## config.mk

```make
export PLATFORM = asap7
export DESIGN_NAME = sha3_digest_axis_out
export DESIGN_NICKNAME = d
export VERILOG_FILES = /design/src/rtl/sha3_pkg.sv /design/src/rtl/sha3_digest_axis_out.sv
export SDC_FILE = /design/constraint.sdc
export NUM_CORES = 1
export LEC_CHECK = 0
export BUFFER_PORTS_ARGS = -buffer_cell BUFx2_ASAP7_75t_R
export CORE_AREA = 2 2 54.2 54.4
export CORNER = BC
export DETAILED_ROUTE_END_ITERATION = 8
export DIE_AREA = 0 0 56.2 56.4
export GPL_TIMING_DRIVEN = 0
export SLEW_MARGIN = 5
export SYNTH_ARGS = -nofsm -noshare
export SYNTH_HDL_FRONTEND = slang
export SYNTH_SLANG_ARGS = --single-unit
```

## constraint.sdc

```tcl
# times in ps, capacitances in fF
create_clock -name ACLK -period 230 [get_ports ACLK]
set_input_delay 11.5 -clock ACLK [delete_from_list [all_inputs] [get_ports ACLK]]
set_output_delay 11.5 -clock ACLK [all_outputs]
set_load 0.5 [all_outputs]
```

## src/rtl/sha3_pkg.sv

```systemverilog
// Shared SHA3 types and digest-length helpers used by the loader, round core and output stage.
package sha3_pkg;

  localparam int unsigned MAX_DIGEST = 512;
  localparam int unsigned CNT_W      = 6;

  typedef logic [4:0][4:0][63:0] keccak_state_t;

  typedef enum logic [1:0] {SHA3_224, SHA3_256, SHA3_384, SHA3_512} sha3_mode_t;

  // Digest length in bits; anything unrecognised falls back to SHA3-256.
  function automatic int unsigned digest_bits(sha3_mode_t mode);
    case (mode)
      SHA3_224: return 224;
      SHA3_384: return 384;
      SHA3_512: return 512;
      default:  return 256;
    endcase
  endfunction

  function automatic int unsigned beat_count(sha3_mode_t mode, int unsigned dw);
    return (digest_bits(mode) + dw - 1) / dw;
  endfunction

endpackage

```

## src/rtl/sha3_digest_axis_out.sv

```systemverilog
// SHA3 output stage: truncates the final Keccak state to the selected digest length
// and streams it least-significant beat first as an AXI-Stream master.
module sha3_digest_axis_out
  import sha3_pkg::*;
#(
  parameter int unsigned DATA_WIDTH = 16
) (
  input  logic                  ACLK,
  input  logic                  ARESETn,
  input  keccak_state_t         state_in,
  input  logic                  state_valid,
  input  logic [1:0]            state_tid,
  output logic                  state_ready,
  output logic                  M_TVALID,
  input  logic                  M_TREADY,
  output logic [DATA_WIDTH-1:0] M_TDATA,
  output logic                  M_TLAST,
  output logic [1:0]            M_TID,
  output logic                  digest_done
);

  localparam logic [1:0] IDLE = 2'd0;
  localparam logic [1:0] SEND = 2'd1;
  localparam logic [1:0] DONE = 2'd2;

  localparam int unsigned FLAT_W = 1600;

  logic [1:0]            state;
  logic [1:0]            state_n;
  logic [MAX_DIGEST-1:0] shreg;
  logic [MAX_DIGEST-1:0] shreg_n;
  logic [CNT_W-1:0]      cnt;
  logic [CNT_W-1:0]      cnt_n;
  logic [1:0]            tid_n;
  logic [FLAT_W-1:0]     flat;
  logic [MAX_DIGEST-1:0] mask;
  logic                  unused_upper;
  sha3_mode_t            mode;

  // Packed state order already matches lane index 5x+y, so the flat view is a plain reinterpretation.
  assign flat         = FLAT_W'(state_in);
  assign unused_upper = ^flat[FLAT_W-1:MAX_DIGEST];
  assign mode         = sha3_mode_t'(state_tid);
  assign mask         = {MAX_DIGEST{1'b1}} >> (MAX_DIGEST - digest_bits(mode));

  assign M_TDATA = shreg[DATA_WIDTH-1:0];

  // Next-state and datapath update; in SEND the registered M_TVALID is always high.
  always_comb begin
    state_n = state;
    shreg_n = shreg;
    cnt_n   = cnt;
    tid_n   = M_TID;
    case (state)
      IDLE: begin
        if (state_valid) begin
          shreg_n = flat[MAX_DIGEST-1:0] & mask;
          cnt_n   = CNT_W'(beat_count(mode, DATA_WIDTH) - 1);
          tid_n   = state_tid;
          state_n = SEND;
        end
      end
      SEND: begin
        if (M_TREADY) begin
          shreg_n = shreg >> DATA_WIDTH;
          if (cnt == '0) begin
            state_n = DONE;
          end else begin
            cnt_n = cnt - 1'b1;
          end
        end
      end
      DONE:    state_n = IDLE;
      default: state_n = IDLE;
    endcase
  end

  always_ff @(posedge ACLK or negedge ARESETn) begin
    if (!ARESETn) begin
      state <= IDLE;
    end else begin
      state <= state_n;
    end
  end

  // Outputs are registered from the next state so they line up with the state they describe.
  always_ff @(posedge ACLK or negedge ARESETn) begin
    if (!ARESETn) begin
      shreg       <= '0;
      cnt         <= '0;
      M_TID       <= '0;
      state_ready <= 1'b1;
      M_TVALID    <= 1'b0;
      M_TLAST     <= 1'b0;
      digest_done <= 1'b0;
    end else begin
      shreg       <= shreg_n;
      cnt         <= cnt_n;
      M_TID       <= tid_n;
      state_ready <= (state_n == IDLE);
      M_TVALID    <= (state_n == SEND);
      M_TLAST     <= (state_n == SEND) && (cnt_n == '0);
      digest_done <= (state_n == DONE);
    end
  end

endmodule

```

-- Word-level counts from Yosys, hierarchy flattened
Cells that the tools add are included.
- add/subtract/negate cells: 5
- equal/unequal tests: 7
- shift-type cells: 1
- muxes and demuxes: 14
- bitwise gates (word level): 1
- reductions and logical operators: 9
- operators by type and width (kind ; number):
    $mux W512 ; 2
    $pmux W512 S2 ; 1
    $and A512 B512 Y512 ; 1
    $shr A512 B32 Y512 const A ; 1
    $sub A10 B32 Y32 const A ; 1
    $pmux W10 S3 ; 1
    $mux W10 ; 2
    $mux W6 ; 3
    $logic_not A6 Y1 ; 2
    $pmux W6 S2 ; 1
    $sub A6 B1 Y6 const B ; 2
    $add A10 B5 Y10 const B ; 1
    $sub A10 B1 Y10 const B ; 1
    $eq A2 B2 Y1 const B ; 3
    $logic_not A2 Y1 ; 3
    $mux W2 ; 3
    $eq A2 B1 Y1 const B ; 2
    $ne A2 B2 Y1 const B ; 2
    $pmux W2 S2 ; 1
    $reduce_and A3 Y1 ; 1
    $reduce_and A2 Y1 ; 1
    $reduce_bool A2 Y1 ; 1
    $logic_and A1 B1 Y1 ; 1
- flip-flop bits (word level): 526
- input port bits: 1606
- output and inout bits: 22
- logic and storage cells: 45

-- Logic depth before layout (Yosys ltp)
Gate-level depths: netlist (run 1).
- depth in word-level cells: 11
- gate-level depth with buffers: 8
- depth with buffers taken out: 5

-- Least setup slack after synthesis (run 1)
OpenSTA, ideal clock, no wires.
- path type: reg2reg
- start point: reg state[0]
- end point: reg shreg[132]
- setup time: 15.1 ps
- arrival: 186.9 ps
- required time: 214.9 ps
- setup slack: 28.0 ps
- stages on the path, launching flop included: 8
- path buffers: 2
- period minus slack after synthesis: 202.0 ps
- path through: DFFASRHQNx1 > AND2x2 > AO21x2 > AND2x4 > BUFx6f > BUFx2 > OA211x2 > AOI21x1
- word-level cells in the longest chain between the ends: 3
- elaborated cells between the ends (all ways): 7
- those cells by class: eq/ne (3); mux (1); reduce/logical (3)
- ends and longest elaborated chain (what ; RTL line ; text):
    from (decl) ; sha3_digest_axis_out.sv:28 ; logic [1:0] state;
    from (signal assigned) ; sha3_digest_axis_out.sv:82 ; state <= state_n;
    $eq A2 B1 Y1 / $logic_not A2 Y1 (equally long branches) ; sha3_digest_axis_out.sv:54 ; case (state)
    $ne A2 B2 Y1 (no source line) / $reduce_bool A2 Y1 (equally long branches) ; n/a ;
    $reduce_and A3 Y1 (no source line) ; n/a ;
    to (signal assigned) ; sha3_digest_axis_out.sv:97 ; shreg <= shreg_n;
    to (decl) ; sha3_digest_axis_out.sv:30 ; logic [MAX_DIGEST-1:0] shreg;
Parallel ways exist; a longest one is shown, timed or not.
A chain may end at the register's enable or synchronous reset.

-- Final worst setup path (run 1)
- start point: reg state[0]
- end point: reg shreg[128]
The elaborated chain is that of the path after synthesis.

==> impl_metrics.tcl, run 1 <==
set metrics [dict create \
    remaining_drc_errors 0 \
    ir_worst_vdd_mv 10.7 \
    hpwl_um 13600 \
    start_kind "flip-flop" \
    seqPwrFrac_pct 34.6 \
    p_leak_nw 329 \
    antenna_left 0 \
    p_comb_share_pct 49.4 \
    clock-root-buffer "BUFx16f" \
    cts_max_level 1 \
    grt_setup_unrepaired "yes" \
    mostFrequentLayoutCell "BUFx2" \
    hold_viol_final 2 \
    wl_per_cell_um 3.15 \
    hp-start "state_in[505]" \
    routed_wl_um 19200 \
    dp_slack_ps -32.6 \
    dpl_cell_area_sq_um 471 \
    drt_iter0_drc 1126 \
    first_global_vias 31000 \
    ys_async_sr_fraction_pct 100 \
    clockBufferDepth 3 \
    whs_ps -1.38 \
    antenna_cells 0 \
    fin_crit_sh_pct 107 \
    synthesis.area_sq_um 390 \
    crit_fanout 10 \
    final_core_util_pct 23.5 \
    status "finished with violations" \
    slew_viol_final 0 \
    r2r_end "shreg[128]" \
    grt.total_usage_pct 6.09 \
    netlist_instances 2544 \
    mostFrequentLayoutCells "2420 x BUFx2, 524 x DFFASRHQNx1, 524 x TIEHIx1, 339 x OA211x2, 336 x AOI21x1" \
    placed_cells 4192 \
    die_w_um 56.2 \
    fin_crit_ps 246 \
    p_switching_mw 7.78 \
    timing_worst_setup_path_type "reg2reg" \
    required_ps 286 \
    r2r-start "state[0]" \
    failed_checks "negative hold slack, negative setup slack" \
    grt_first_pass_wirelength_um 22700 \
    io_pins 1628 \
    maxCapViolations 0 \
    worstRegToRegCells 8 \
    fp.coreArea_sq_um 2720 \
    syn_area_per_cell_sq_um 0.153 \
    crit_arrival_ps 302 \
    critPathCaptureType "flip-flop" \
    max_slew_margin_pct 22.5 \
    ys_seq_area_share_pct 50.9 \
    die_y_um 56.4 \
    clk_transition_reported_paths_ps 15 \
    fin_cells 6108 \
    pwr-share-clk_pct 16.0 \
    initial_core_util_pct 14.4 \
    fp-row-count 193 \
    netlist.top_cell.by_area "DFFASRHQNx1" \
    fin_skew_ps 15.3 \
    powerDensity_nw_per_um2 33000 \
    synth.distinct_cells 28 \
    gr-total-overflow 0 \
    fmax_mhz 4060 \
    cts_buffers 30 \
    gp_congestion 0.600 \
    layout_setup_ws_ps -16.4 \
    synth.area.top_cells "DFFASRHQNx1 51%, OA211x2 10%, AOI21x1 10%" \
    regToRegSetupSlack_ps -16 \
    p_int_mw 13.3 \
    clock_latency_ps 80 \
    final_nets 7110 \
    drive_above_1_share_pct 58.5 \
    area_growth_pct 63.7 \
    worstMarginPinSlew_ps 248 \
    die-area_sq_um 3170 \
    netSwitchingFraction_pct 36.9 \
    hold_path.class "in2reg" \
    synth_flop_cell "DFFASRHQNx1" \
    holdPathStages 6 \
    grt_max_degree 103 \
    finalSetupViolCount 301 \
    vias 42100 \
    via_per_inst 6.90 \
    cts_sinks 524 \
    io_buffers 539 \
    ys_ff_latch 524 \
    hold_end "shreg[505]" \
    final_area_sq_um 639 \
    yosysWarnings 1 \
    fill_cells 10300 \
    synth_top_area_share_pct 50.9 \
    cts_tree "done" \
    first_pass_iters 5 \
]
==> flip-flops by register name, indices dropped and copies added, names as in the netlist <==
signal,cells
cnt,6
M_TLAST,1
state,1
digest_done,1
M_TID,2
state_ready,1
shreg,512
==> synth_stat cells (2+ instances only) <==
cell type    instances
NAND2x2              2
BUFx3               78
NAND2x1            244
DFFASRHQNx1        524
AND4x1               4
BUFx2              173
AO21x1              53
OR3x1              118
BUFx6f               4
NOR2x1               2
OA211x2            339
AOI21x1            336
OA21x2             162
INVx1              320
AND2x2               8
AO221x1            144
AND3x1              20
OR2x2                2
AND5x1               2
==> layout make-up <==
type                            instances  area [sq um]  share of cell area (%)
Sequential cell                       524           199                    31.1
Timing Repair Buffer                 2404           182                    28.5
Multi-Input combinational cell       1444           158                    24.7
Buffer                                255          28.3                    4.44
Tie cell                              524          22.9                    3.59
Tap cell                              581          16.9                    2.65
Clock buffer                           38          14.1                    2.21
Inverter                              321          14.1                    2.20
Clock inverter                         17          3.82                   0.598
==> worst max-delay path: stages (launching register included) <==
cell and delay (ps):
DFFASRHQNx1 52, AND2x2 20, AO21x2 21, AND2x6 21, BUFx12f 19, BUFx12f 14, BUFx12f 17, OA211x2 28
AOI21x1 12
==> through the flow <==
stage / setup TNS, ps / total power [mW]
floorplan: 0 / 13.9
global placement: -248599 / 15.9
detailed placement: -7348 / 15.8
CTS: -86.9 / 19.8
global route: -4998 / 21.7
finish: -1576 / 21.1
==> metal layers <==
| layer | share of wire [%] | GRT usage (%) | wire [um] | vias up |
|---|---|---|---|---|
| M1 | - | - | - | 14300 |
| M7 | 0.062 | 0 | 12 | - |
| M4 | 16 | 2.82 | 2980 | 522 |
| M2 | 33 | 13.8 | 6270 | 22900 |
| M6 | 0.062 | 0 | 12 | 6 |
| M5 | 4.3 | 1.52 | 827 | 24 |
| M3 | 47 | 11.7 | 9140 | 4425 |
==> how the worst max path moves through the flow <==
stage,slack (ps),from,to
5_1_grt,-23,state[0],shreg[123]
4_1_cts,-5,state[0],shreg[123]
6_report,-16,state[0],shreg[128]
3_3_place_gp,-826,ARESETn,state_ready
2_1_floorplan,28,state[0],shreg[132]
3_5_place_dp,-33,ARESETn,shreg[422]
==> repair_timing <==
| action | CTS | global route |
|---|---|---|
| endpoints found under the setup margin | 453 | 656 |
| setup buffers | 13 | 32 |
| pin swaps | 10 | 14 |
| hold endpoints to repair | 681 | 639 |
| cloned | 3 | 29 |
| hold buffers | 853 | 934 |
==> power by group through the flow <==
| stage | logic (mW) | registers (mW) | clock network (mW) |
|---|---|---|---|
| final | 10.4 | 7.30 | 3.37 |
| after global routing | 10.8 | 7.37 | 3.50 |
| after CTS | 9.18 | 7.27 | 3.40 |
| after detailed placement | 8.45 | 7.36 | 0 |
| after global placement | 8.35 | 7.51 | 0 |
| after floorplan | 6.82 | 7.09 | 0 |
==> cell families (layout without fill, tap and decap cells) <==
family | after synthesis | in the layout | share of synthesized area, %
compound gates | 1039 | 1039 | 31.2
buf+inv | 576 | 3035 | 8.74
flops | 524 | 524 | 50.9
simple gates | 403 | 404 | 9.11
other cells | 1 | 524 | 0.0112
xor+xnor | 1 | 1 | 0.0411
Note: power is estimated with default switching activity, not from simulation.
==> run 2: changes to the inputs <==
--- a/config.mk
+++ b/config.mk
@@ -5,7 +5,7 @@
 export SDC_FILE = /design/constraint.sdc
 export NUM_CORES = 1
 export LEC_CHECK = 0
-export BUFFER_PORTS_ARGS = -buffer_cell BUFx2_ASAP7_75t_R
+export BUFFER_PORTS_ARGS = -buffer_cell BUFx3_ASAP7_75t_R
 export CORE_AREA = 2 2 54.2 54.4
 export CORNER = BC
 export DETAILED_ROUTE_END_ITERATION = 8
==> run 2 against run 1 <==
  * The run ends with negative hold slack, max-slew violations, negative setup slack unresolved
  * Cell area rose by 0.70%
  * Clock skew fell by 5.0 ps
  * Clock power barely moved
  * Hold slack got worse by 5.7 ps
  * Register-to-register slack barely moved
  * Sequential share of layout area fell by 0.22 points
  * Fmax rose by 0.53%
  * Setup slack improved by 1.3 ps
  * Via count rose by 0.26%
  * Sequential power barely moved
  * Die area did not move
  * Combinational power fell by 4%
  * Critical path type unchanged
  * Largest power group unchanged
==> impl_metrics.tcl, run 2 (same netlist as run 1, synthesis figures left out) <==
set metrics [dict create \
    drt_iter0_drc 1141 \
    r2r-start "state[0]" \
    fin_skew_ps 10.3 \
    timing_worst_setup_path_type "reg2reg" \
    status "finished with violations" \
    tns_ps -1104 \
    crit_slowest_cell "DFFASRHQNx1" \
    start_kind "flip-flop" \
    vias 42200 \
    drive_above_1_share_pct 58.7 \
    regToRegSetupSlack_ps -15 \
    largest_reg_flops 512 \
    die_w_um 56.2 \
    first_pass_iters 4 \
    failed_checks "negative hold slack, max-slew violations, negative setup slack" \
    hold_viol_final 5 \
    hold_path.class "in2async" \
    fmax_mhz 4080 \
    powerDensity_nw_per_um2 32200 \
    crit_fanout 10 \
    fp-row-count 193 \
    fp.coreArea_sq_um 2720 \
    critPathCaptureType "flip-flop" \
    crit_chain "AND2x2 -> AO21x2 -> AND2x6 -> BUFx6f -> BUFx2 -> OA211x2 -> AOI21x1" \
    route.m4.wl_um 2950 \
    io_pins 1628 \
    io_buffers 539 \
    finalSetupViolCount 228 \
    cts_max_level 1 \
    antenna_cells 0 \
    initial_core_util_pct 14.4 \
    gp_congestion 0.598 \
    wl_per_cell_um 3.13 \
    dp_slack_ps -41.5 \
    cts_tree "done" \
    max_slew_margin_pct -27.8 \
    layout_setup_ws_ps -15.1 \
    area_growth_pct 64.8 \
    cts_buffers 30 \
    whs_ps -7.09 \
    clock_latency_ps 77 \
    antenna_left 0 \
    final_nets 7136 \
    slew_viol_final 52 \
    clk_transition_reported_paths_ps 15 \
    required_ps 288 \
    mostFrequentLayoutCells "1973 x BUFx2, 629 x BUFx3, 524 x DFFASRHQNx1, 524 x TIEHIx1, 339 x OA211x2" \
    crit_buf_inv 2 \
    wl_m3_um 9130 \
    p_leak_nw 335 \
    grt_first_pass_wirelength_um 22800 \
    critical_path_depth 7 \
    wl_m2_um 6300 \
    hpwl_um 13600 \
    die_y_um 56.4 \
    first_global_vias 31300 \
    fin_crit_sh_pct 107 \
    r2r_end "shreg[131]" \
    clockBufferDepth 3 \
    grt_setup_unrepaired "yes" \
    worstMarginPinSlew_ps 409 \
    mostFrequentLayoutCell "BUFx2" \
    largestRegisters "shreg (512), cnt (6), M_TID (2)" \
    slowest_delay_ps 51 \
    regMostFlops "shreg" \
    clock-root-buffer "BUFx16f" \
    grt.total_usage_pct 6.10 \
    routed_wl_um 19200 \
    die-area_sq_um 3170 \
    crit_family "compound AO/OA/AOI/OAI gates" \
    crit_arrival_ps 303 \
    maxCapViolations 0 \
    cts_sinks 524 \
    grt_max_degree 143 \
    remaining_drc_errors 0 \
    fin_crit_ps 245 \
    gr-total-overflow 0 \
    fill_cells 10400 \
    worstRegToRegCells 7 \
    via_per_inst 6.88 \
    ir_worst_vdd_mv 11.0 \
]
[run 2: layer usage]
layer / track usage [%] / part of all wire, % / up-vias
M1: - / - / 14300
M2: 13.6 / 33 / 22900
M3: 11.5 / 48 / 4422
M4: 3.13 / 15 / 509
M5: 1.76 / 4.1 / 18
M6: 0 / 0.042 / 2
M7: 0 / 0.078 / -
[run 2: final cells by class]
class / instances / area, sq um / area share (%)
Multi-Input combinational cell: 1444 / 158 / 24.5
Buffer: 253 / 24.8 / 3.85
Inverter: 321 / 14.1 / 2.19
Clock inverter: 17 / 3.86 / 0.601
Tap cell: 581 / 16.9 / 2.63
Sequential cell: 524 / 199 / 30.9
Clock buffer: 39 / 14.1 / 2.19
Tie cell: 524 / 22.9 / 3.56
Timing Repair Buffer: 2432 / 190 / 29.6
[run 2: worst max path at each step]
| stage | start | endpoint |
|---|---|---|
| floorplan | state[0] | shreg[132] |
| global placement | ARESETn | state_ready |
| detailed placement | ARESETn | shreg[422] |
| CTS | state[0] | shreg[190] |
| global route | state[0] | shreg[131] |
| finish | state[0] | shreg[131] |
[run 2: through the flow]
stage	util, %	hold slack, ps	area (sq um)	instances	power (mW)
4_1_cts	20.8	-42.8	564	5116	19.9
3_5_place_dp	17.6	19.8	479	4191	15.9
6_report	23.7	-7.09	643	6135	20.7
5_1_grt	23.7	-7.24	643	6135	21.3
3_3_place_gp	17.6	37.4	477	4187	15.9
2_1_floorplan	-	-14.3	413	3067	13.9
[run 2: power by group]
part           switching [mW]  leakage, nW  total (mW)  internal [mW]
Sequential               1.20         63.8        7.29           6.09
Combinational            5.03          254        10.0           5.01
Clock                    1.43         16.4        3.35           1.93
[run 2: worst min-delay path: cells and delay by family]
| kind | cells | cell delay, ps |
|---|---|---|
| buffers and inverters | 4 | 66 |
[run 2: timing repair]
action / CTS / global route
pin swaps: 10 / 11
gates cloned: 7 / 14
hold endpoints to repair: 681 / 463
setup buffers: 10 / 14
setup endpoints to repair: 452 / 510
hold buffers: 853 / 991
==> run 3: changes to the inputs <==
--- a/config.mk
+++ b/config.mk
@@ -6,11 +6,15 @@
 export NUM_CORES = 1
 export LEC_CHECK = 0
 export BUFFER_PORTS_ARGS = -buffer_cell BUFx3_ASAP7_75t_R
-export CORE_AREA = 2 2 54.2 54.4
+export CELL_PAD_IN_SITES_DETAIL_PLACEMENT = 0
+export CELL_PAD_IN_SITES_GLOBAL_PLACEMENT = 1
+export CORE_AREA = 2 2 53.4 53.6
 export CORNER = BC
 export DETAILED_ROUTE_END_ITERATION = 8
-export DIE_AREA = 0 0 56.2 56.4
+export DIE_AREA = 0 0 55.4 55.6
 export GPL_TIMING_DRIVEN = 0
+export PLACE_DENSITY_LB_ADDON = 0.1
+export SKIP_CTS_REPAIR_TIMING = 1
 export SLEW_MARGIN = 5
 export SYNTH_ARGS = -nofsm -noshare
 export SYNTH_HDL_FRONTEND = slang
==> constraint.sdc (replaced) <==
# times in ps, capacitances in fF
create_clock -name ACLK -period 210 [get_ports ACLK]
set_input_delay 10.5 -clock ACLK [delete_from_list [all_inputs] [get_ports ACLK]]
set_output_delay 10.5 -clock ACLK [all_outputs]
set_load 0.5 [all_outputs]
==> run 3 against run 2 <==
  * The run ends with negative hold slack, negative setup slack unresolved
  * Hold slack lost 19 ps
  * Count of clock-buffer cells in the layout rose by 16
  * Via count shrank 18%
  * Fmax rose by 1.4%
  * Non-clock buffer count down 1002
  * Final cell count shrank 16%
  * Sequential power increased by 8.6%
  * Clock power up 23%
  * Sequential share of layout area increased by 4.1 points
  * Routed wire length is 3.1% lower
==> impl_metrics.tcl, run 3 (same netlist as run 1, synthesis figures left out) <==
set metrics [dict create \
    drive_above_1_share_pct 49.7 \
    remaining_drc_errors 0 \
    grt_max_degree 118 \
    gp_congestion 0.560 \
    initial_core_util_pct 14.8 \
    ir_worst_vdd_mv 9.14 \
    die-area_sq_um 3080 \
    routed_wl_um 18600 \
    cts_buffers 36 \
    antenna_left 0 \
    cts_sinks 524 \
    clk_transition_reported_paths_ps 13 \
    crit_chain "AND2x2 -> AO21x2 -> AND2x6 -> BUFx6f -> BUFx12f -> BUFx3 -> OA211x2 -> AOI21x1" \
    slew_viol_final 0 \
    crit_fanout 10 \
    total_power_mw 22.1 \
    dpl_cell_area_sq_um 479 \
    finalSetupViolCount 513 \
    die_w_um 55.4 \
    status "finished with violations" \
    hold_viol_final 456 \
    final_area_sq_um 567 \
    mostFrequentLayoutCells "987 x BUFx2, 648 x BUFx3, 524 x DFFASRHQNx1, 524 x TIEHIx1, 339 x OA211x2" \
    clock_latency_ps 71 \
    failed_checks "negative hold slack, negative setup slack" \
    gr-total-overflow 0 \
    io_buffers 539 \
    worstRegToRegCells 8 \
    grt_first_pass_wirelength_um 23600 \
    critPathCaptureType "flip-flop" \
    hpwl_um 14900 \
    dp_slack_ps -53.0 \
    io_pins 1628 \
    crit_arrival_ps 295 \
    largestRegisters "shreg (512), cnt (6), M_TID (2)" \
    vias 34700 \
    cts_tree "done" \
    first_global_vias 26600 \
    start_kind "flip-flop" \
    clockBufferDepth 3 \
    holdPathStages 4 \
    antenna_cells 0 \
    fp.coreArea_sq_um 2630 \
    p_leak_nw 285 \
    slowest_delay_ps 54 \
    whs_ps -25.9 \
    crit_family "compound AO/OA/AOI/OAI gates" \
    worstMarginPinSlew_ps 249 \
    die_y_um 55.6 \
    fin_skew_ps 7.36 \
    critical_path_depth 8 \
    cts_max_level 2 \
    timing_worst_setup_path_type "reg2reg" \
    final_nets 6139 \
    fill_cells 11800 \
    layout_setup_ws_ps -31.6 \
    hold_path.class "in2reg" \
    wl_per_cell_um 3.62 \
    area_growth_pct 45.5 \
    crit_buf_inv 3 \
    grt_setup_unrepaired "yes" \
    first_pass_iters 5 \
    powerDensity_nw_per_um2 38900 \
    fmax_mhz 4140 \
    mostFrequentLayoutCell "BUFx2" \
    via_per_inst 6.76 \
    required_ps 263 \
    crit_slowest_cell "DFFASRHQNx1" \
    regMostFlops "shreg" \
    grt.total_usage_pct 6.79 \
    maxCapViolations 0 \
    fin_crit_sh_pct 115 \
    drt_iter0_drc 822 \
    fin_crit_ps 242 \
    largest_reg_flops 512 \
    clock-root-buffer "BUFx16f" \
    fp-row-count 190 \
    max_slew_margin_pct 22.3 \
]
run 3: final cells by class:
class	instances	area, sq um	share of cell area, %
buffer	255	22.5	3.96
clock buffer	55	18.1	3.19
clock inverter	9	1.05	0.185
inverter	321	14.1	2.48
multi-input combinational	1443	157	27.7
sequential	524	199	35.0
tap	572	16.7	2.94
tie	524	22.9	4.04
timing repair buffer	1428	116	20.5
run 3: worst paths after layout:
| kind | from | to | slack (ps) |
|---|---|---|---|
| setup / recovery | state[0] | shreg[132] | -32 |
| max in group asynchronous | ARESETn | shreg[347] | 5 |
| hold reg to reg | shreg[110] | shreg[110] | 39 |
| min in group asynchronous | ARESETn | shreg[92] | 15 |
| hold / removal | state_in[8] | shreg[8] | -26 |
| setup reg to reg | state[0] | shreg[132] | -32 |
run 3: per-layer routing:
| metal | up-vias | track usage [%] | wire length, um |
|---|---|---|---|
| M2 | 20500 | 15.3 | 8270 |
| M6 | 0 | 0 | 0 |
| M7 | - | 0 | 0 |
| M5 | 0 | 1.27 | 495 |
| M3 | 1560 | 12.4 | 8180 |
| M1 | 12400 | - | - |
| M4 | 246 | 4.37 | 1640 |
run 3: power breakdown:
group	internal, mW	switching [mW]
clock	2.56	1.56
sequential	6.67	1.25
combinational	4.87	5.15
run 3: worst register-to-register path: stages, from the launching register on:
cell and delay [ps]:
DFFASRHQNx1 54, AND2x2 23, AO21x2 22, AND2x6 22, BUFx6f 19, BUFx12f 19, BUFx3 21, OA211x2 33
AOI21x1 10
run 3: metrics by stage:
stage / util (%) / instances / setup TNS [ps] / hold slack (ps)
3_3_place_gp: 18.1 / 4178 / -198451 / 34.0
2_1_floorplan: - / 3067 / 0 / -15.3
4_1_cts: 18.9 / 4247 / -18197 / -71.4
3_5_place_dp: 18.2 / 4183 / -19865 / 20.3
5_1_grt: 21.6 / 5131 / -15227 / -31.1
6_report: 21.6 / 5131 / -9174 / -25.9
